Note: the PDK is modified. The flow below ran on ASAP7 with modified .lib files, in which the cells' delays, pin capacitances and power were randomly rescaled. The results are therefore not those of the original ASAP7. The other PDK files (.lef, .gds, wire RC) are unchanged.

--- src/rtl/uart_tx_arbiter.sv ---
// Round-robin arbiter sharing one 8-bit UART transmitter among four byte requesters.
// Issues SND until the transmitter reports busy, then waits for ready before the next grant.
module uart_tx_arbiter #(
   parameter logic [7:0]  NOP         = 8'd0,
   parameter logic [7:0]  SND         = 8'd255,
   parameter logic [7:0]  RDY         = 8'd0,
   parameter logic [7:0]  BSY         = 8'd255,
   parameter int unsigned ACK_TIMEOUT = 16
) (
   input  logic        CLK,
   input  logic        RST,
   input  logic [3:0]  REQ_VALID,
   input  logic [31:0] REQ_DATA,
   input  logic [3:0]  REQ_LOCK,
   output logic [3:0]  REQ_READY,
   output logic [7:0]  TX_CONTROL,
   output logic [7:0]  TX_DATA,
   input  logic [7:0]  TX_STATUS,
   output logic [1:0]  GRANT,
   output logic        BUSY,
   output logic        ERR
);
   localparam int unsigned CW = $clog2(ACK_TIMEOUT) + 1;

   typedef enum logic [1:0] {IDLE, ISSUE, ACTIVE} state_t;

   state_t        state_q;
   logic [1:0]    ptr_q;
   logic [1:0]    owner_q;
   logic [1:0]    grant_q;
   logic          lock_q;
   logic          err_q;
   logic [CW-1:0] cnt_q;
   logic [7:0]    ctl_q;
   logic [7:0]    data_q;

   logic          tx_rdy;
   logic          tx_bsy;
   logic          hold;
   logic          found;
   logic          xfer;
   logic [1:0]    win;
   logic [1:0]    idx;
   logic [3:0]    ready;

   // Case equality keeps an unknown status (transmitter has no reset) from looking ready.
   always_comb begin
      tx_rdy = (TX_STATUS === RDY);
      tx_bsy = (TX_STATUS === BSY);
      hold   = lock_q && REQ_LOCK[owner_q];
      win    = owner_q;
      idx    = '0;
      found  = 1'b0;
      if (hold) begin
         found = REQ_VALID[owner_q];
      end else begin
         for (int unsigned k = 1; k <= 4; k++) begin
            idx = ptr_q + 2'(k);
            if (!found && REQ_VALID[idx]) begin
               found = 1'b1;
               win   = idx;
            end
         end
      end
      ready = '0;
      if (!RST && state_q == IDLE && tx_rdy && found) ready[win] = 1'b1;
      xfer = |ready;
   end

   always_ff @(posedge CLK) begin
      if (RST) begin
         state_q <= IDLE;
         ptr_q   <= 2'd3;
         owner_q <= '0;
         grant_q <= '0;
         lock_q  <= 1'b0;
         err_q   <= 1'b0;
         cnt_q   <= '0;
         ctl_q   <= NOP;
         data_q  <= '0;
      end else begin
         err_q <= 1'b0;
         unique case (state_q)
            IDLE: begin
               if (lock_q && !REQ_LOCK[owner_q]) lock_q <= 1'b0;
               if (xfer) begin
                  data_q  <= REQ_DATA[{win, 3'b000} +: 8];
                  ctl_q   <= SND;
                  grant_q <= win;
                  ptr_q   <= win;
                  owner_q <= win;
                  lock_q  <= REQ_LOCK[win];
                  cnt_q   <= '0;
                  state_q <= ISSUE;
               end
            end
            ISSUE: begin
               cnt_q <= cnt_q + CW'(1);
               if (tx_bsy) begin
                  ctl_q   <= NOP;
                  state_q <= ACTIVE;
               end else if (cnt_q == CW'(ACK_TIMEOUT - 1)) begin
                  ctl_q   <= NOP;
                  err_q   <= 1'b1;
                  lock_q  <= 1'b0;
                  state_q <= IDLE;
               end
            end
            ACTIVE: begin
               if (tx_rdy) state_q <= IDLE;
            end
            default: state_q <= IDLE;
         endcase
      end
   end

   assign REQ_READY  = ready;
   assign TX_CONTROL = ctl_q;
   assign TX_DATA    = data_q;
   assign GRANT      = grant_q;
   assign BUSY       = (state_q != IDLE);
   assign ERR        = err_q;
endmodule

--- config.mk ---
export PLATFORM = asap7
export DESIGN_NAME = uart_tx_arbiter
export DESIGN_NICKNAME = d
export VERILOG_FILES = /design/src/rtl/uart_tx_arbiter.sv
export SDC_FILE = /design/constraint.sdc
export NUM_CORES = 1
export LEC_CHECK = 0
export ABC_AREA = 1
export BC_NLDM_LIB_FILES = /design/modified/asap7sc7p5t_AO_RVT_FF_nldm_211120.lib /design/modified/asap7sc7p5t_INVBUF_RVT_FF_nldm_220122.lib /design/modified/asap7sc7p5t_OA_RVT_FF_nldm_211120.lib /design/modified/asap7sc7p5t_SIMPLE_RVT_FF_nldm_211120.lib /design/modified/asap7sc7p5t_SEQ_RVT_FF_nldm_220123.lib
export BUFFER_PORTS_ARGS = -buffer_cell BUFx2_ASAP7_75t_R
export CAP_MARGIN = 30
export CORE_ASPECT_RATIO = 0.7
export CORE_MARGIN = 1.2
export CORE_UTILIZATION = 47
export CORNER = BC
export DETAILED_ROUTE_END_ITERATION = 10
export PLACE_DENSITY = 0.83
export REMOVE_ABC_BUFFERS = 1
export SLEW_MARGIN = 20
export SYNTH_ARGS = -nofsm -noshare
export SYNTH_HDL_FRONTEND = slang
export SYNTH_SLANG_ARGS = --single-unit
--- constraint.sdc ---
# times in ps, capacitances in fF
create_clock -name CLK -period 250 [get_ports CLK]
set_input_delay 12.5 -clock CLK [delete_from_list [all_inputs] [get_ports CLK]]
set_output_delay 12.5 -clock CLK [all_outputs]
set_load 2 [all_outputs]
--- asap7_excerpts/config.mk ---
# Excerpt of asap7/config.mk
# A value set with ?= is a default, which the design's own settings replace.
export DONT_USE_CELLS          = *x1p*_ASAP7* *xp*_ASAP7*
export DONT_USE_CELLS          += SDF* ICG*
export IO_PLACER_H             ?= M4
export IO_PLACER_V             ?= M5
export MIN_ROUTING_LAYER       ?= M2
export MIN_CLK_ROUTING_LAYER   ?= M4
export MAX_ROUTING_LAYER       ?= M7
--- asap7_excerpts/tech.lef ---
# Excerpt of asap7/lef/asap7_tech_1x_201209.lef
LAYER M2
  TYPE ROUTING ;
  DIRECTION HORIZONTAL ;
  WIDTH 0.018 ;
  PITCH 0.045 0.036 ;
END M2
LAYER M3
  TYPE ROUTING ;
  DIRECTION VERTICAL ;
  PITCH 0.036 ;
  WIDTH 0.018 ;
END M3
LAYER M4
  TYPE ROUTING ;
  DIRECTION HORIZONTAL ;
  PITCH 0.048 ;
  WIDTH 0.024 ;
END M4
LAYER M5
  TYPE ROUTING ;
  DIRECTION VERTICAL ;
  PITCH 0.048 ;
  WIDTH 0.024 ;
END M5
LAYER M6
  TYPE ROUTING ;
  DIRECTION HORIZONTAL ;
  PITCH 0.064 ;
  WIDTH 0.032 ;
END M6
LAYER M7
  TYPE ROUTING ;
  DIRECTION VERTICAL ;
  PITCH 0.064 ;
  WIDTH 0.032 ;
  TYPE ROUTING ;
  DIRECTION VERTICAL ;
END M7
# Excerpt of asap7/lef/asap7sc7p5t_28_R_1x_220121a.lef
SITE asap7sc7p5t
  CLASS CORE ;
  SIZE 0.054 BY 0.270 ;
END asap7sc7p5t
--- asap7_excerpts/setRC.tcl ---
# Excerpt of asap7/setRC.tcl
# kohm/um and fF/um, for estimates until the routed wires are extracted.
set_layer_rc -layer M2 -resistance 4.62311E-02 -capacitance 1.84542E-01
set_layer_rc -layer M3 -resistance 3.63251E-02 -capacitance 1.53955E-01
set_layer_rc -layer M4 -resistance 2.03083E-02 -capacitance 1.89434E-01
set_layer_rc -layer M5 -resistance 1.93005E-02 -capacitance 1.71593E-01
set_layer_rc -layer M6 -resistance 1.18619E-02 -capacitance 1.76146E-01
set_layer_rc -layer M7 -resistance 1.25311E-02 -capacitance 1.47030E-01
set_wire_rc -signal -resistance 3.23151E-02 -capacitance 1.73323E-01
set_wire_rc -clock -resistance 5.13971E-02 -capacitance 1.44549E-01
--- asap7_excerpts/modified/cells.lib ---
/* modified .lib: these are not the original PDK's values */
/* An excerpt, not the whole library; the values are the modified ones that the flow read. It holds,
   for a selection of cell families, the type with the most instances after synthesis (run 1). Some
   cells of the worst setup path after synthesis (run 1) are included. Delay tables are given for
   some arcs of that path, cut to the rows and columns near its slews and loads. Of an arc's
   conditions, only those that set its delay on the path are kept. Further tables are examples, with
   their first few index points only. Units and nominal conditions, the same in each file, are given
   once. Everything else is left out. */
/* /design/modified/asap7sc7p5t_AO_RVT_FF_nldm_211120.lib (modified) */
library (asap7sc7p5t_AO_RVT_FF_nldm_211120) {
  delay_model : table_lookup;
  capacitive_load_unit (1,ff);
  leakage_power_unit : "1pW";
  time_unit : "1ps";
  voltage_unit : "1V";
  input_threshold_pct_fall : 50;
  input_threshold_pct_rise : 50;
  nom_voltage : 0.77;
  output_threshold_pct_fall : 50;
  output_threshold_pct_rise : 50;
  slew_lower_threshold_pct_fall : 10;
  slew_lower_threshold_pct_rise : 10;
  slew_upper_threshold_pct_fall : 90;
  slew_upper_threshold_pct_rise : 90;
  lu_table_template (delay_template_7x7_x1) {
    variable_1 : input_net_transition;
    variable_2 : total_output_net_capacitance;
  }
  cell (AO21x1_ASAP7_75t_R) {
    area : 0.08748;
    leakage_power () {
      value : 36.9068;
    }
    pin (Y) {
      direction : output;
      function : "(A1 * A2) + (B)";
      max_capacitance : 46.08;
    }
    pin (A1) {
      direction : input;
      capacitance : 0.514607;
    }
    pin (A2) {
      direction : input;
      capacitance : 0.526364;
    }
    pin (B) {
      direction : input;
      capacitance : 0.526604;
    }
  }
  cell (AOI21x1_ASAP7_75t_R) {
    area : 0.11664;
    pin (Y) {
      direction : output;
      function : "(!A1 * !B) + (!A2 * !B)";
      max_capacitance : 23.04;
      timing () {
        related_pin : "B";
        timing_sense : negative_unate;
        timing_type : combinational;
        when : "(A1 * !A2)";
        cell_rise (delay_template_7x7_x1) {
          index_1 ("10, 20");
          index_2 ("5.76, 11.52");
          values ( \
            "32.2298, 53.5762", \
            "36.9253, 58.1433" \
          );
        }
      }
    }
    pin (A1) {
      direction : input;
      capacitance : 1.02903;
    }
    pin (A2) {
      direction : input;
      capacitance : 0.904509;
    }
    pin (B) {
      direction : input;
      capacitance : 1.03054;
    }
  }
}
/* /design/modified/asap7sc7p5t_INVBUF_RVT_FF_nldm_220122.lib (modified) */
library (asap7sc7p5t_INVBUF_RVT_FF_nldm_211120) {
  lu_table_template (delay_template_7x7_x1) {
    variable_1 : input_net_transition;
    variable_2 : total_output_net_capacitance;
  }
  cell (BUFx2_ASAP7_75t_R) {
    area : 0.0729;
    leakage_power () {
      value : 40.8799;
    }
    pin (Y) {
      direction : output;
      function : "A";
      max_capacitance : 92.16;
    }
    pin (A) {
      direction : input;
      capacitance : 0.669369;
    }
  }
  cell (BUFx6f_ASAP7_75t_R) {
    area : 0.1458;
    pin (Y) {
      direction : output;
      function : "A";
      max_capacitance : 184.32;
      timing () {
        related_pin : "A";
        timing_sense : positive_unate;
        timing_type : combinational;
        cell_rise (delay_template_7x7_x1) {
          index_1 ("20, 40, 80, 160");
          index_2 ("5.76, 11.52, 23.04");
          values ( \
            "18.8701, 22.1164, 28.1389", \
            "22.7785, 26.1062, 32.1266", \
            "27.8941, 31.3329, 37.3627", \
            "34.222, 37.8538, 43.9869" \
          );
        }
      }
    }
    pin (A) {
      direction : input;
      capacitance : 1.54647;
    }
  }
  cell (INVx1_ASAP7_75t_R) {
    area : 0.04374;
    leakage_power () {
      value : 24.4622;
    }
    pin (Y) {
      direction : output;
      function : "!A";
      max_capacitance : 46.08;
    }
    pin (A) {
      direction : input;
      capacitance : 0.813622;
    }
  }
  cell (INVx3_ASAP7_75t_R) {
    area : 0.0729;
    pin (Y) {
      direction : output;
      function : "!A";
      max_capacitance : 92.16;
      timing () {
        related_pin : "A";
        timing_sense : negative_unate;
        timing_type : combinational;
        cell_fall (delay_template_7x7_x1) {
          index_1 ("20, 40");
          index_2 ("2.88, 5.76, 11.52");
          values ( \
            "9.63733, 13.5362, 19.5533", \
            "12.1406, 17.3895, 25.4076" \
          );
        }
      }
    }
    pin (A) {
      direction : input;
      capacitance : 2.33175;
    }
  }
}
/* /design/modified/asap7sc7p5t_OA_RVT_FF_nldm_211120.lib (modified) */
library (asap7sc7p5t_OA_RVT_FF_nldm_211120) {
  lu_table_template (delay_template_7x7_x1) {
    variable_1 : input_net_transition;
    variable_2 : total_output_net_capacitance;
  }
  cell (OAI21x1_ASAP7_75t_R) {
    area : 0.11664;
    leakage_power () {
      value : 59.5235;
    }
    pin (Y) {
      direction : output;
      function : "(!A1 * !A2) + (!B)";
      max_capacitance : 46.08;
      timing () {
        related_pin : "A2";
        timing_sense : negative_unate;
        timing_type : combinational;
        cell_rise (delay_template_7x7_x1) {
          index_1 ("5, 10, 20");
          index_2 ("0.72, 1.44, 2.88, 5.76");
          values ( \
            "11.0526, 13.7756, 19.1314, 29.7626", \
            "12.7556, 15.5172, 20.8968, 31.5433", \
            "15.4023, 18.5568, 24.3728, 35.0716" \
          );
        }
      }
    }
    pin (A1) {
      direction : input;
      capacitance : 1.02854;
    }
    pin (A2) {
      direction : input;
      capacitance : 0.895504;
    }
    pin (B) {
      direction : input;
      capacitance : 1.14448;
    }
  }
}
/* /design/modified/asap7sc7p5t_SIMPLE_RVT_FF_nldm_211120.lib (modified) */
library (asap7sc7p5t_SIMPLE_RVT_FF_nldm_250407) {
  lu_table_template (delay_template_7x7) {
    variable_1 : input_net_transition;
    variable_2 : total_output_net_capacitance;
  }
  power_lut_template (power_template_7x7) {
    variable_1 : input_transition_time;
    variable_2 : total_output_net_capacitance;
  }
  cell (AND3x1_ASAP7_75t_R) {
    area : 0.08748;
    cell_leakage_power : 34.1756;
    leakage_power () {
      value : 34.1756;
    }
    pin (Y) {
      direction : output;
      function : "(A * B * C)";
      max_capacitance : 46.08;
      timing () {
        related_pin : "A";
        timing_sense : positive_unate;
        timing_type : combinational;
        cell_rise (delay_template_7x7) {
          index_1 ("5, 10");
          index_2 ("0.72, 1.44, 2.88");
          values ( \
            "23.0895, 26.8422, 33.25", \
            "24.9303, 28.662, 35.06" \
          );
        }
      }
    }
    pin (A) {
      direction : input;
      capacitance : 0.75132;
    }
    pin (B) {
      direction : input;
      capacitance : 0.704314;
    }
    pin (C) {
      direction : input;
      capacitance : 0.74223;
    }
  }
  cell (NAND2x1_ASAP7_75t_R) {
    area : 0.08748;
    cell_leakage_power : 32.13;
    leakage_power () {
      value : 32.13;
    }
    pin (Y) {
      direction : output;
      function : "(!A) + (!B)";
      max_capacitance : 46.08;
      timing () {
        related_pin : "B";
        timing_sense : negative_unate;
        timing_type : combinational;
        cell_rise (delay_template_7x7) {
          index_1 ("10, 20, 40");
          index_2 ("0.72, 1.44, 2.88");
          values ( \
            "6.94544, 8.82559, 12.3623", \
            "8.94112, 11.4276, 15.3657", \
            "11.8634, 15.1211, 20.291" \
          );
        }
      }
      internal_power () {
        related_pin : "B";
        rise_power (power_template_7x7) {
          index_1 ("5, 10, 20");
          index_2 ("0.72, 1.44");
          values ( \
            "0.357409, 0.390764", \
            "0.325978, 0.354917", \
            "0.314866, 0.332178" \
          );
        }
      }
    }
    pin (A) {
      direction : input;
      capacitance : 0.917133;
    }
    pin (B) {
      direction : input;
      capacitance : 0.918467;
    }
  }
  cell (NOR2x1_ASAP7_75t_R) {
    area : 0.08748;
    cell_leakage_power : 28.8999;
    leakage_power () {
      value : 28.8999;
    }
    pin (Y) {
      direction : output;
      function : "(!A * !B)";
      max_capacitance : 46.08;
      internal_power () {
        related_pin : "B";
        rise_power (power_template_7x7) {
          index_1 ("5, 10, 20");
          index_2 ("0.72, 1.44");
          values ( \
            "0.49536, 0.506808", \
            "0.482633, 0.492126", \
            "0.480383, 0.4852" \
          );
        }
      }
    }
    pin (A) {
      direction : input;
      capacitance : 0.871552;
    }
    pin (B) {
      direction : input;
      capacitance : 0.883352;
    }
  }
  cell (NOR2x2_ASAP7_75t_R) {
    area : 0.1458;
    pin (Y) {
      direction : output;
      function : "(!A * !B)";
      max_capacitance : 92.16;
      timing () {
        related_pin : "B";
        timing_sense : negative_unate;
        timing_type : combinational;
        cell_rise (delay_template_7x7) {
          index_1 ("5, 10, 20");
          index_2 ("1.44, 2.88");
          values ( \
            "6.63827, 8.79577", \
            "8.15358, 10.4417", \
            "10.0907, 13.1215" \
          );
        }
      }
    }
    pin (A) {
      direction : input;
      capacitance : 1.68665;
    }
    pin (B) {
      direction : input;
      capacitance : 1.78126;
    }
  }
  cell (OR4x1_ASAP7_75t_R) {
    area : 0.10206;
    cell_leakage_power : 45.7544;
    leakage_power () {
      value : 45.7544;
    }
    pin (Y) {
      direction : output;
      function : "(A) + (B) + (C) + (D)";
      max_capacitance : 46.08;
      timing () {
        related_pin : "A";
        timing_sense : positive_unate;
        timing_type : combinational;
        cell_rise (delay_template_7x7) {
          index_1 ("5, 10");
          index_2 ("0.72, 1.44");
          values ( \
            "8.35735, 10.0829", \
            "9.55147, 11.2791" \
          );
        }
      }
    }
    pin (A) {
      direction : input;
      capacitance : 0.729192;
    }
    pin (B) {
      direction : input;
      capacitance : 0.681146;
    }
    pin (C) {
      direction : input;
      capacitance : 0.679691;
    }
    pin (D) {
      direction : input;
      capacitance : 0.699792;
    }
  }
  cell (XOR2x1_ASAP7_75t_R) {
    area : 0.17496;
    cell_leakage_power : 56.5078;
    leakage_power () {
      value : 56.5078;
    }
    pin (Y) {
      direction : output;
      function : "(A * !B) + (!A * B)";
      max_capacitance : 46.08;
      timing () {
        related_pin : "A";
        timing_sense : non_unate;
        timing_type : combinational;
        cell_rise (delay_template_7x7) {
          index_1 ("5, 10");
          index_2 ("0.72, 1.44");
          values ( \
            "6.39913, 7.95223", \
            "7.29046, 8.85064" \
          );
        }
      }
    }
    pin (A) {
      direction : input;
      capacitance : 1.64944;
    }
    pin (B) {
      direction : input;
      capacitance : 1.64601;
    }
  }
}
/* /design/modified/asap7sc7p5t_SEQ_RVT_FF_nldm_220123.lib (modified) */
library (asap7sc7p5t_SEQ_RVT_FF_nldm_220123) {
  lu_table_template (delay_template_7x7) {
    variable_1 : input_net_transition;
    variable_2 : total_output_net_capacitance;
  }
  power_lut_template (passive_power_template_7x1) {
    variable_1 : input_transition_time;
  }
  cell (DFFHQNx1_ASAP7_75t_R) {
    area : 0.2916;
    leakage_power () {
      value : 73.842;
    }
    pin (QN) {
      direction : output;
      function : "IQN";
      max_capacitance : 46.08;
      timing () {
        related_pin : "CLK";
        timing_sense : non_unate;
        timing_type : rising_edge;
        cell_rise (delay_template_7x7) {
          index_1 ("5, 10");
          index_2 ("2.88, 5.76, 11.52");
          values ( \
            "38.7049, 47.001, 61.5231", \
            "40.1057, 48.4205, 62.9544" \
          );
        }
      }
    }
    pin (CLK) {
      direction : input;
      capacitance : 0.480249;
      internal_power () {
        when : "(!D * !QN)";
        fall_power (passive_power_template_7x1) {
          index_1 ("5, 10");
          values ( \
            "0.795632, 0.78921" \
          );
        }
      }
    }
    pin (D) {
      direction : input;
      capacitance : 0.571642;
    }
    ff (IQN,IQNN) {
      clocked_on : "CLK";
      next_state : "!D";
    }
  }
}
The following results are with the modified .lib, not the original.
# Yosys cells after proc, flatten, opt, wreduce, memory -nomap -nowiden
# Cells that the tools add are included.
# classes
add_sub_neg	4
order_cmp	7
n_eq_ne	11
shift	1
muxes	47
bitwise_logic	1
reduce_logical	24
# ops
cell	n
$shiftx 32x6->8	1
$mux 8	3
$mux 1	21
$lt 2x3->1 const B	6
$mux 2	9
$pmux 8 s2	1
$bmux 1 s2	7
$pmux 5 s2	1
$logic_and 1x1->1	9
$eqx 8x1->1 const B	1
$eqx 8x8->1 const B	1
$ne 2x2->1 const B	4
$pmux 2 s3	1
$reduce_and 3->1	2
$add 5x1->5 const B	1
$eq 5x4->1 const B	1
$logic_not 1->1	5
$mux 5	1
$add 2x2->2 const B	2
$mux 4	1
$reduce_and 2->1	2
$reduce_and 4->1	1
$reduce_bool 2->1	2
$reduce_or 4->1	1
other kinds (11)	11
# word_totals
regBits	29
in_bits	50
out_inout_bits	24
elab_cells	103

# Longest topological paths before layout
# Gate-level depths: netlist (run 1).
# logic_depth
word_depth	25
ltp_mapped	19
mapped_depth_nobuf	18

# Worst setup path after synthesis (run 1)
# OpenSTA, ideal clock, no wires.
# synth_timing
path_type	reg2reg
startpoint	reg GRANT[1] (netlist name)
endpoint	reg data_q[6] (netlist: TX_DATA[6])
setup_ps	14.0
arrival_time_ps	251.1
required_ps	236.0
setup_slack_ps	-15.1
stages_incl_launch_ff	13
path_cell_list	DFFHQNx1 -> INVx3 -> AO21x1 -> OAI21x1 -> NOR2x2 -> NAND2x1 -> INVx1 -> AOI21x1 -> BUFx6f -> NAND2x1 -> OAI21x1 -> NOR2x1 -> NOR2x2
# synth_lines
item	line	rtl
end signal: assignment	87	data_q <= REQ_DATA[{win, 3'b000} +: 8];
end: declaration	35	logic [7:0] data_q;

# Worst setup path in the final report (run 1)
# layout_timing
startpoint	reg ptr_q[0]
endpoint	out REQ_READY[0]
# layout_via
elab_chain_cells	22
# layout_lines
item	line	rtl
start: declaration	28	logic [1:0] ptr_q;
start signal: assignment	90	ptr_q <= win;
$add 2x1->2	58	idx = ptr_q + 2'(k);
$bmux 1 s2	59	if (!found && REQ_VALID[idx]) begin
$mux 1 (not written as such)	59	
$mux 1	59	
$mux 1	54	if (hold) begin
$logic_not 1->1	59	
$logic_and 1x1->1	59	
$mux 1	59	
[6 not listed]	n/a	
$logic_and 1x1->1	59	
$mux 2	59	
$mux 2	54	
$lt 2x3->1 (not written as such) or $ge 2x1->1 (tied branches)	66	if (!RST && state_q == IDLE && tx_rdy && found) ready[win] = 1'b1;
$logic_and 1x1->1 (not written as such)	66	
$mux 1 (not written as such)	66	
$demux 1 s2	66	
$mux 4 (*)	66	
end: declaration	15	output logic [3:0] REQ_READY,
# Mark *: on every way between the ends. The rest lies on a longest branch, timed or not. The select of a mux whose other input is x is not followed.

# Cells and area after synthesis (run 1), for the excerpt's cell types
# synth_cells_by_type
cell_type	n	area_um2
NAND2x1	85	7.436
INVx1	48	2.100
NOR2x1	36	3.149
DFFHQNx1	22	6.415
AO21x1	19	1.662
NOR2x2	12	1.750
AOI21x1	11	1.283
BUFx2	10	0.729
OAI21x1	6	0.700
AND3x1	6	0.525
BUFx6f	4	0.583
OR4x1	4	0.408
XOR2x1	1	0.175
INVx3	1	0.073
other types (18)	61	8.398
all cells	326	35.386

# Slew, load and delay along the worst setup path after synthesis (run 1)
# OpenSTA, ideal clock, no wires.
# synth_path_start
path_type	reg2reg
launch_clock_arrival_ps	0.0
# synth_arcs
cell_type	pins	edge_in_out	input_slew_ps	fanout	load_cap_fF	cell_delay_ps
DFFHQNx1	CLK->QN	rise->rise	0.0	4	5.32	44.3
INVx3	A->Y	rise->fall	36.0	5	5.44	16.1
AO21x1	B->Y	fall->fall	19.9	1	0.90	27.3
OAI21x1	A2->Y	fall->rise	12.0	3	3.07	22.3
NOR2x2	B->Y	rise->fall	34.5	5	4.47	18.1
NAND2x1	B->Y	fall->rise	21.2	2	1.73	12.5
INVx1	A->Y	rise->fall	16.0	1	1.03	9.2
AOI21x1	B->Y	fall->rise	10.8	6	6.10	33.9
BUFx6f	A->Y	rise->rise	58.6	10	9.63	27.4
NAND2x1	A->Y	rise->fall	15.9	1	0.90	6.8
OAI21x1	A2->Y	fall->rise	7.3	1	0.88	12.5
NOR2x1	B->Y	rise->fall	18.1	1	1.78	13.0
NOR2x2	B->Y	fall->rise	16.8	1	0.57	7.8
# synth_path_end
arrival_time_ps	251.1
required_ps	236.0
setup_slack_ps	-15.1

The following results are with the modified .lib, not the original.
==> flow_metrics.tcl, run 1 <==
set metrics [dict create \
    unrepaired_setup_endpoints_after_global_routing "yes" \
    cp_max_fo 5 \
    dieArea_um2 123 \
    clk_latency_ps 40 \
    multi_input_area_um2 25.9 \
    fin_worst_skew_ps 3.39 \
    gp_routability_congestion 0.558 \
    cp-end-kind "primary output" \
    max_capacitance_violation_count 0 \
    antenna_cells_inserted 0 \
    design.final.nets 488 \
    cts_inserted_buffers 3 \
    power_frac_seq_pct 41.9 \
    grt_start_max_net_pins 17 \
    drt_first_pass_iters 4 \
    gr-usage-all-layers_pct 8.08 \
    finalCritPeriodShare_pct 117 \
    postSynthRegisterBits 22 \
    cts.reportedPaths.clkPinSlew_ps 30 \
    synth-async-reset-ratio_pct 0 \
    timing.final.max_slew_violations 0 \
    number_of_standard_cell_rows_in_the_floorplan 26 \
    clock_tree_from_tritoncts "done" \
    cell_area_power_density_nw_per_um2 7260 \
    worstPathArrival_ps 280 \
    p_int_uw 240 \
    port-buffer-count 73 \
    number_of_placed_i_o_pins 74 \
    clock_net_sink_count 22 \
    dominantRegCellSynth "DFFHQNx1_ASAP7_75t_R" \
    required_arrival_time_at_the_worst_endpoint_ps 238 \
    finalInstanceArea_um2 47.4 \
    clock_power_share_pct 17.9 \
    drtIter0Drc 51 \
    die_x_um 12.8 \
    cts_hold_buffers 0 \
    postPlaceCellArea_um2 43.3 \
    outcome "finished, violations left" \
    die_height_um 9.66 \
    crit_path_start_kind "flip-flop" \
    detail-route-antenna-nets 0 \
    route.detailed.wl_per_inst_um 1.68 \
    global_route_wire_length_before_repair_mm 1.30 \
    drcViolationCount 0 \
    tightest_slew_ps 49.6 \
    dp_slack_ps -10.1 \
    drt-vias-per-instance 6.09 \
    relSlewSlack_pct 84.5 \
    floorplan.core_area_um2 72.4 \
    switchingPower_uw 104 \
    number_of_global_route_vias_before_repair 2917 \
    cts_root_buf "BUFx2_ASAP7_75t_R" \
    cts_max_path_buffers 2 \
    post-layout-total-power_uw 344 \
    synthesis.area_per_instance_um2 0.109 \
    routed_wirelength_um 820 \
    post-route-min-period_ps 293 \
    final_hold_viol_count 0 \
    fillers 335 \
    hold_path.class "in2reg" \
    share_comb_of_total_power_pct 40.2 \
    post_layout_nonfiller_instances 488 \
    netlist_area_um2 35.4 \
    synth_cell_types 32 \
    drive_above_1_share_pct 44.0 \
    floorplan.initialDensity_pct 48.9 \
    layout.area.seq_um2 6.43 \
    worstSetupPathType "reg2out" \
    total_leakage_power_nw 17.7 \
    grt.overflow.total 0 \
    timing.final.ws_setup_ps -42.8 \
    postLayoutCoreUtil_pct 65.4 \
    htree_num_levels 1 \
    placed_cells 464 \
    flow.area_growth_from_synthesis_pct 33.9 \
    vias 2971 \
    detailed_place_hpwl_um 616 \
    violated_checks "negative setup slack" \
    synth.yosys.seq_area_share_pct 18.1 \
    vdd.ir_drop.worst_mv 2.67 \
    achievable-frequency_ghz 3.42 \
    syn-instance-count 326 \
    yosys_warnings 1 \
    switching_share_pct 30.1 \
    final_setup_violation_count 16 \
]
[through the flow]
| step | TNS, ps | hold slack, ps |
|---|---|---|
| after floorplan | -869 | 9.19 |
| after global placement | -50.8 | 47.1 |
| after detailed placement | -87.7 | 46.9 |
| after CTS | -317 | 3.58 |
| after global routing | -538 | 2.40 |
| final | -387 | 2.08 |
[worst paths after layout]
| kind | from | endpoint | slack, ps | cells after the start |
|---|---|---|---|---|
| max | ptr_q[0] | REQ_READY[0] | -43 | 13 |
| min | REQ_DATA[11] | TX_DATA[3] | 2 | 5 |
| max reg2reg | ptr_q[0] | TX_DATA[2] | -31 | 17 |
| min reg2reg | state_q[0] | cnt_q[2] | 49 | 2 |
[cell type report]
class	instances	area share, %
Sequential cell	22	13.6
Clock buffer	3	0.462
Inverter	53	5.51
Multi-Input combinational cell	235	54.6
Tap cell	52	3.20
Timing Repair Buffer	123	22.7
[synth_stat cells (2+ instances only)]
cell,count,share of area (%)
AND4x1_ASAP7_75t_R,2,0.58
OR2x2_ASAP7_75t_R,4,0.99
NAND2x2_ASAP7_75t_R,13,5.4
BUFx2_ASAP7_75t_R,10,2.1
NAND3x1_ASAP7_75t_R,18,8.2
OR4x1_ASAP7_75t_R,4,1.2
BUFx6f_ASAP7_75t_R,4,1.6
AND2x2_ASAP7_75t_R,2,0.49
NOR2x1_ASAP7_75t_R,36,8.9
AOI21x1_ASAP7_75t_R,11,3.6
INVx1_ASAP7_75t_R,48,5.9
NOR3x1_ASAP7_75t_R,5,2.3
OA21x2_ASAP7_75t_R,6,1.7
AND3x1_ASAP7_75t_R,6,1.5
OAI21x1_ASAP7_75t_R,6,2.0
AO21x1_ASAP7_75t_R,19,4.7
DFFHQNx1_ASAP7_75t_R,22,18
NOR2x2_ASAP7_75t_R,12,4.9
NAND2x1_ASAP7_75t_R,85,21
[power by group through the flow]
stage / Sequential (mW) / Combinational (mW) / Clock, mW
3_3_place_gp: 0.150 / 0.110 / 0
5_1_grt: 0.144 / 0.143 / 0.0652
3_5_place_dp: 0.150 / 0.111 / 0
4_1_cts: 0.144 / 0.133 / 0.0596
2_1_floorplan: 0.150 / 0.0683 / 0
6_report: 0.144 / 0.138 / 0.0617
[cells by family after synthesis]
kind of cell	count (synthesis)	synth area share (%)
DFF	22	18.1
and+or+nand+nor	190	56.6
xor gates and xnor gates	1	0.494
AOI/OAI and AO/OA	44	12.9
buffers and inverters	69	11.9
[state kept, by name, summed over array words and instances (netlist names)]
name / cells
ERR: 1
GRANT: 2
TX_CONTROL: 1
TX_DATA: 8
cnt_q: 5
lock_q: 1
ptr_q: 2
state_q: 2
[worst max-delay path, cell delays in order (launching register included)]
cell                  delay [ps]
DFFHQNx1_ASAP7_75t_R          42
BUFx6f_ASAP7_75t_R            22
INVx8_ASAP7_75t_R             10
NAND2x2_ASAP7_75t_R            8
NAND2x2_ASAP7_75t_R            9
NOR2x2_ASAP7_75t_R            10
OR2x2_ASAP7_75t_R             16
OR2x6_ASAP7_75t_R             17
NOR2x2_ASAP7_75t_R             9
NOR2x2_ASAP7_75t_R             9
AOI21x1_ASAP7_75t_R           20
BUFx6f_ASAP7_75t_R            19
AND3x1_ASAP7_75t_R            26
BUFx3_ASAP7_75t_R             17
[layer usage]
metal	global-route usage (%)	wire [um]	up-vias
M1	-	-	1217
M2	17.1	308	1535
M3	17.3	405	173
M4	2.37	71	46
M5	2.06	36	0
M6	0	0	0
M7	0	0	-
[layout by cell type, fill, tap and decap left out, types with 11 or more instances in the layout]
| cell | Yosys | final |
|---|---|---|
| BUFx6f_ASAP7_75t_R | 4 | 14 |
| NAND2x2_ASAP7_75t_R | 13 | 25 |
| NAND2x1_ASAP7_75t_R | 85 | 73 |
| AO21x1_ASAP7_75t_R | 19 | 19 |
| DFFHQNx1_ASAP7_75t_R | 22 | 21 |
| NOR2x2_ASAP7_75t_R | 12 | 17 |
| NAND3x1_ASAP7_75t_R | 18 | 17 |
| BUFx3_ASAP7_75t_R | 1 | 38 |
| AOI21x1_ASAP7_75t_R | 11 | 11 |
| NOR2x1_ASAP7_75t_R | 36 | 31 |
| BUFx2_ASAP7_75t_R | 10 | 73 |
| INVx1_ASAP7_75t_R | 48 | 46 |
[what timing repair did]
action                                  CTS  global route
gates resized for setup                  38             6
cloned                                    2             0
pin swaps                                27            15
endpoints found under the setup margin   19            23
setup buffers                            17             6
Note: power is estimated with default switching activity, not from simulation.
==> inputs of run 2 (changes only) <==
clock period = 266 ps   (was 250 ps; I/O delays follow)
The following results are with the modified .lib, not the original.
==> run 2 against run 1 <==
Clock power is 33% higher. Flip-flop and latch count stayed put. Largest power group unchanged. Highest routed layer unchanged. Routed wire length is 0.85% higher. The run still ends with negative setup slack unresolved. Global-route usage is 0.59 points lower. Non-clock buffer count is 13 lower. Final area is 3.6% lower.
==> flow_metrics.tcl, run 2 (synthesis gave the netlist of run 1 again) <==
set metrics [dict create \
    power_frac_seq_pct 39.0 \
    design.final.nets 475 \
    routed_wirelength_um 827 \
    cp_max_fo 5 \
    grt.overflow.total 0 \
    drive_above_1_share_pct 40.8 \
    gp_routability_congestion 0.550 \
    crit_path_start_kind "flip-flop" \
    rr_endpoint "TX_DATA[0]" \
    drtIter0Drc 54 \
    drt-vias-per-instance 6.16 \
    clock_tree_from_tritoncts "done" \
    flow.area_growth_from_synthesis_pct 29.1 \
    htree_num_levels 1 \
    totalNegativeSetupSlack_ps -256 \
    vias 2930 \
    post-route-min-period_ps 295 \
    grt_start_max_net_pins 17 \
    crit_chain "BUFx6f, INVx8, NAND2x2, NAND2x2, NOR2x2, OR2x2, OR2x6, NOR2x2, NOR2x2, AOI21x1, BUFx6f, AND3x1, BUFx3" \
    p_int_uw 248 \
    tightest_slew_ps 49.1 \
    route.detailed.wl_per_inst_um 1.74 \
    floorplan.core_area_um2 72.4 \
    number_of_global_route_vias_before_repair 2945 \
    cp-end-kind "primary output" \
    dr_wl_m3_um 404 \
    timing.rr.start "ptr_q[0]" \
    hold_path.class "in2reg" \
    antenna_cells_inserted 0 \
    final_hold_viol_count 0 \
    largest_register_ff_count 8 \
    cts.reportedPaths.clkPinSlew_ps 31 \
    wl_m2_um 308 \
    gr-usage-all-layers_pct 7.49 \
    outcome "finished, violations left" \
    switchingPower_uw 99.1 \
    finalCritPeriodShare_pct 111 \
    cts_max_path_buffers 2 \
    die_height_um 9.66 \
    violated_checks "negative setup slack" \
    timing.final.max_slew_violations 0 \
    global_route_wire_length_before_repair_mm 1.23 \
    postPlaceCellArea_um2 42.0 \
    clock_net_sink_count 22 \
    number_of_placed_i_o_pins 74 \
    die_x_um 12.8 \
    placed_cells 450 \
    max_capacitance_violation_count 0 \
    cell_area_power_density_nw_per_um2 7600 \
    floorplan.initialDensity_pct 48.9 \
    clk_latency_ps 40 \
    required_arrival_time_at_the_worst_endpoint_ps 253 \
    routed-wl-m4_um 75 \
    detailed_place_hpwl_um 619 \
    cts_root_buf "BUFx2_ASAP7_75t_R" \
    number_of_standard_cell_rows_in_the_floorplan 26 \
    cp_common_cell "NOR2x2_ASAP7_75t_R" \
    share_comb_of_total_power_pct 37.3 \
    switching_share_pct 28.5 \
    startpoint "ptr_q[0]" \
    total_leakage_power_nw 16.6 \
    achievable-frequency_ghz 3.39 \
    relSlewSlack_pct 84.6 \
    ff_to_ff_setup_slack_ps -23 \
    reg2regPathDepth 21 \
    unrepaired_setup_endpoints_after_global_routing "yes" \
    timing.final.ws_setup_ps -29.0 \
    drcViolationCount 0 \
    layout_common_cells "NAND2x1_ASAP7_75t_R, BUFx2_ASAP7_75t_R, INVx1_ASAP7_75t_R" \
    detail-route-antenna-nets 0 \
    cts_inserted_buffers 3 \
    post_layout_nonfiller_instances 476 \
    port-buffer-count 73 \
    clock_power_share_pct 23.7 \
    vdd.ir_drop.worst_mv 3.16 \
    timing.critical_path.slowest_cell_delay_ps 42 \
    worstSetupPathType "reg2out" \
    dieArea_um2 123 \
    timing.critical_path.to "REQ_READY[0]" \
    final_setup_violation_count 14 \
    worstPathArrival_ps 282 \
    fin_worst_skew_ps 3.10 \
    finalInstanceArea_um2 45.7 \
    timing.critical_path.slowest_stage_cell "DFFHQNx1_ASAP7_75t_R" \
    mostFrequentLayoutCell "NAND2x1_ASAP7_75t_R" \
    drt_first_pass_iters 4 \
]
==> run 2: cell count changes in the layout (fill, tap and decap cells not counted) <==
| cell | change |
|---|---|
| NAND2x2_ASAP7_75t_R | -5 |
| NAND3x2_ASAP7_75t_R | -1 |
| BUFx2_ASAP7_75t_R | +1 |
| BUFx8_ASAP7_75t_R | +1 |
| NAND2x1_ASAP7_75t_R | +5 |
| NOR2x1_ASAP7_75t_R | +1 |
| NOR2x2_ASAP7_75t_R | -1 |
| BUFx3_ASAP7_75t_R | -10 |
| BUFx6f_ASAP7_75t_R | -4 |
| NAND3x1_ASAP7_75t_R | +1 |
==> run 2: metal layers <==
layer	global-route usage (%)	vias to the layer above	part of all wire (%)
M2	16.4	1516	37
M4	2.31	47	9.1
M7	0	-	0
M3	15.5	175	49
M6	0	0	0
M1	-	1192	-
M5	1.85	0	4.6
==> run 2: repair_timing <==
| action | in CTS | in global routing |
|---|---|---|
| endpoints found under the hold margin | 0 | 0 |
| setup endpoints to repair | 4 | 14 |
| gates resized for setup | 13 | 21 |
| pin swaps | 10 | 24 |
| cloned | 1 | 0 |
| hold buffers | 0 | 0 |
| setup buffers | 13 | 11 |
==> run 2: stage by stage <==
| stage | hold slack, ps | util (%) | power [mW] | setup slack (ps) |
|---|---|---|---|---|
| 2_1_floorplan | 9.99 | - | 0.205 | -48.5 |
| 3_3_place_gp | 47.2 | 58.1 | 0.242 | 5.69 |
| 3_5_place_dp | 47.9 | 58.1 | 0.243 | 1.73 |
| 4_1_cts | 3.26 | 60.8 | 0.329 | -27.8 |
| 5_1_grt | 2.21 | 63.1 | 0.356 | -39.8 |
| 6_report | 2.03 | 63.1 | 0.347 | -29.0 |
==> run 2: power groups by stage <==
stage                     clock [mW]  sequential, mW  combinational (mW)
after floorplan                    0           0.141              0.0642
after global placement             0           0.141               0.101
after detailed placement           0           0.141               0.102
after CTS                     0.0831           0.135               0.110
after global routing          0.0865           0.136               0.134
final                         0.0822           0.135               0.130
==> run 2: how the worst min path moves through the flow <==
stage                 startpoint         end  slack, ps  depth (start not counted)
floorplan                    RST  TX_DATA[1]         10                          1
finish               REQ_DATA[8]  TX_DATA[0]          2                          5
global route         REQ_DATA[8]  TX_DATA[0]          2                          5
CTS                 REQ_DATA[11]  TX_DATA[3]          3                          5
detailed placement   REQ_DATA[8]  TX_DATA[0]         48                          5
global placement        cnt_q[4]    cnt_q[4]         47                          1
==> run 2: worst max-delay path, delay by kind of cell (launching register included) <==
kind	cells	cell delay, ps
AOI/OAI and AO/OA	1	21
buffers and inverters	4	69
DFF	1	42
and+or+nand+nor	8	106
==> run 2: layout make-up <==
type / count / area [um2]
inverters: 53 / 2.61
well taps: 52 / 1.52
clock buffers: 4 / 0.394
multi-input cells: 235 / 25.4
fillers: 369 / 26.7
flip-flops and latches: 22 / 6.43
repair buffers: 110 / 9.35
==> inputs of run 3 (changes only) <==
CORE_UTILIZATION = 49   (was 47)
PLACE_DENSITY = 0.86   (was 0.83)
The following results are with the modified .lib, not the original.
==> run 3 against run 2 <==
The flow still finishes with violations (negative setup slack). Final area shrank 1.3%. Die area decreased by 3.2%. Global-route usage is 0.14 points higher. Via count shrank 0.61%. Critical path depth down 3. Flip-flop and latch count is the same. Total power fell by 7.4%. Sequential power about the same. Clock power fell by 27%. Clock skew is 0.89 ps higher. Sequential share of layout area is 0.19 points higher. Clock-buffer cell count decreased by 1. Critical path type unchanged.
==> flow_metrics.tcl, run 3 (synthesis gave the netlist of run 1 again) <==
set metrics [dict create \
    cts_hold_buffers 0 \
    startpoint "GRANT[1]" \
    max_capacitance_violation_count 0 \
    total_leakage_power_nw 16.3 \
    violated_checks "negative setup slack" \
    finalCritPeriodShare_pct 112 \
    detailed_place_hpwl_um 620 \
    hold_start "REQ_DATA[5]" \
    whs_ps 3.85 \
    achievable-frequency_ghz 3.35 \
    required_arrival_time_at_the_worst_endpoint_ps 253 \
    flow.area_growth_from_synthesis_pct 27.4 \
    dp_slack_ps -0.384 \
    crit_path_start_kind "flip-flop" \
    cts_max_path_buffers 2 \
    unrepaired_setup_endpoints_after_global_routing "yes" \
    fin_worst_skew_ps 3.99 \
    grt.overflow.total 0 \
    cts_inserted_buffers 3 \
    post-route-min-period_ps 298 \
    detail-route-antenna-nets 0 \
    cts_root_buf "BUFx2_ASAP7_75t_R" \
    timing.critical_path.slowest_cell_delay_ps 46 \
    clk_latency_ps 40 \
    drtIter0Drc 44 \
    hold_path.class "in2reg" \
    timing.final.ws_setup_ps -32.3 \
    timing.rr.start "ptr_q[0]" \
    tightest_slew_ps 51.5 \
    route.detailed.wl_per_inst_um 1.70 \
    design.final.nets 469 \
    cp-end-kind "primary output" \
    worstSetupPathType "reg2out" \
    clock_tree_from_tritoncts "done" \
    timing.final.max_slew_violations 0 \
    vdd.ir_drop.worst_mv 2.96 \
    final_setup_violation_count 13 \
    timing.critical_path.slowest_stage_cell "DFFHQNx1_ASAP7_75t_R" \
    reg2regPathDepth 18 \
    layout_common_cells "NAND2x1_ASAP7_75t_R, BUFx2_ASAP7_75t_R, INVx1_ASAP7_75t_R" \
    port-buffer-count 73 \
    number_of_global_route_vias_before_repair 2730 \
    drt_first_pass_iters 4 \
    cp_max_fo 5 \
    antenna_cells_inserted 0 \
    global_route_wire_length_before_repair_mm 1.23 \
    relSlewSlack_pct 83.9 \
    floorplan.initialDensity_pct 51.9 \
    gp_routability_congestion 0.573 \
    worstPathArrival_ps 285 \
    number_of_placed_i_o_pins 74 \
    cts.reportedPaths.clkPinSlew_ps 31 \
    mostFrequentLayoutCell "NAND2x1_ASAP7_75t_R" \
    post-layout-total-power_uw 322 \
    drive_above_1_share_pct 40.0 \
    worst_hold_path.num_cells 5 \
    dieArea_um2 119 \
    routed_wirelength_um 797 \
    die_x_um 12.6 \
    gr-usage-all-layers_pct 7.63 \
    clock_net_sink_count 22 \
    drcViolationCount 0 \
    htree_num_levels 1 \
    die_height_um 9.51 \
    outcome "finished, violations left" \
    cell_area_power_density_nw_per_um2 7130 \
    vias 2912 \
    largest_register_ff_count 8 \
    final_hold_viol_count 0 \
    crit_chain "INVx3, AO21x1, OAI21x1, NOR2x2, NAND2x1, INVx1, AOI21x1, BUFx6f, AND3x1, BUFx3" \
    number_of_standard_cell_rows_in_the_floorplan 25 \
    drt-vias-per-instance 6.22 \
    floorplan.core_area_um2 68.2 \
    grt_start_max_net_pins 17 \
]
[run 3: routing by layer]
metal  up-vias  GRT usage, %  wire [um]
M1        1180             -          -
M2        1501          16.7        302
M3         183          15.5        376
M4          48          2.40         77
M5           0          2.16         41
M6           0             0          0
M7           -             0          0
[run 3: where the power goes]
group	internal (mW)	switching, mW
registers	0.135	0.000155
logic	0.0668	0.0592
clock network	0.0219	0.0383
[run 3: final timing paths]
check	to	slack, ps
setup reg to reg	TX_DATA[6]	-15
hold / removal	TX_DATA[5]	4
hold reg to reg	cnt_q[2]	48
setup / recovery	REQ_READY[0]	-32
[run 3: area by class of cell]
| cell class | count | area [um2] |
|---|---|---|
| Multi-Input combinational cell | 235 | 25.5 |
| Inverter | 53 | 2.62 |
| Timing Repair Buffer | 104 | 8.84 |
| Tap cell | 50 | 1.46 |
| Sequential cell | 22 | 6.43 |
| Fill cell | 337 | 23.1 |
| Clock inverter | 1 | 0.0583 |
| Clock buffer | 3 | 0.219 |
[run 3: timing repair]
action | CTS | global route
resized for setup | 12 | 19
setup endpoints to repair | 5 | 15
cloned | 1 | 1
setup buffers | 10 | 4
pin swaps | 7 | 17
[run 3: worst max-delay path, delay by kind of cell, from the launching register on]
| family | cells | cell delay (ps) |
|---|---|---|
| buf+inv | 4 | 57 |
| flops | 1 | 46 |
| compound gates | 3 | 75 |
| simple gates | 3 | 63 |
[run 3: per-stage QoR]
step / utilization, % / setup TNS [ps] / instances / instance area, um2
after floorplan: - / -529 / 310 / 33.7
after global placement: 61.6 / 0 / 448 / 42.0
after detailed placement: 61.6 / -0.384 / 448 / 42.0
after CTS: 64.1 / -200 / 463 / 43.7
after global routing: 66.1 / -339 / 468 / 45.1
final: 66.1 / -194 / 468 / 45.1
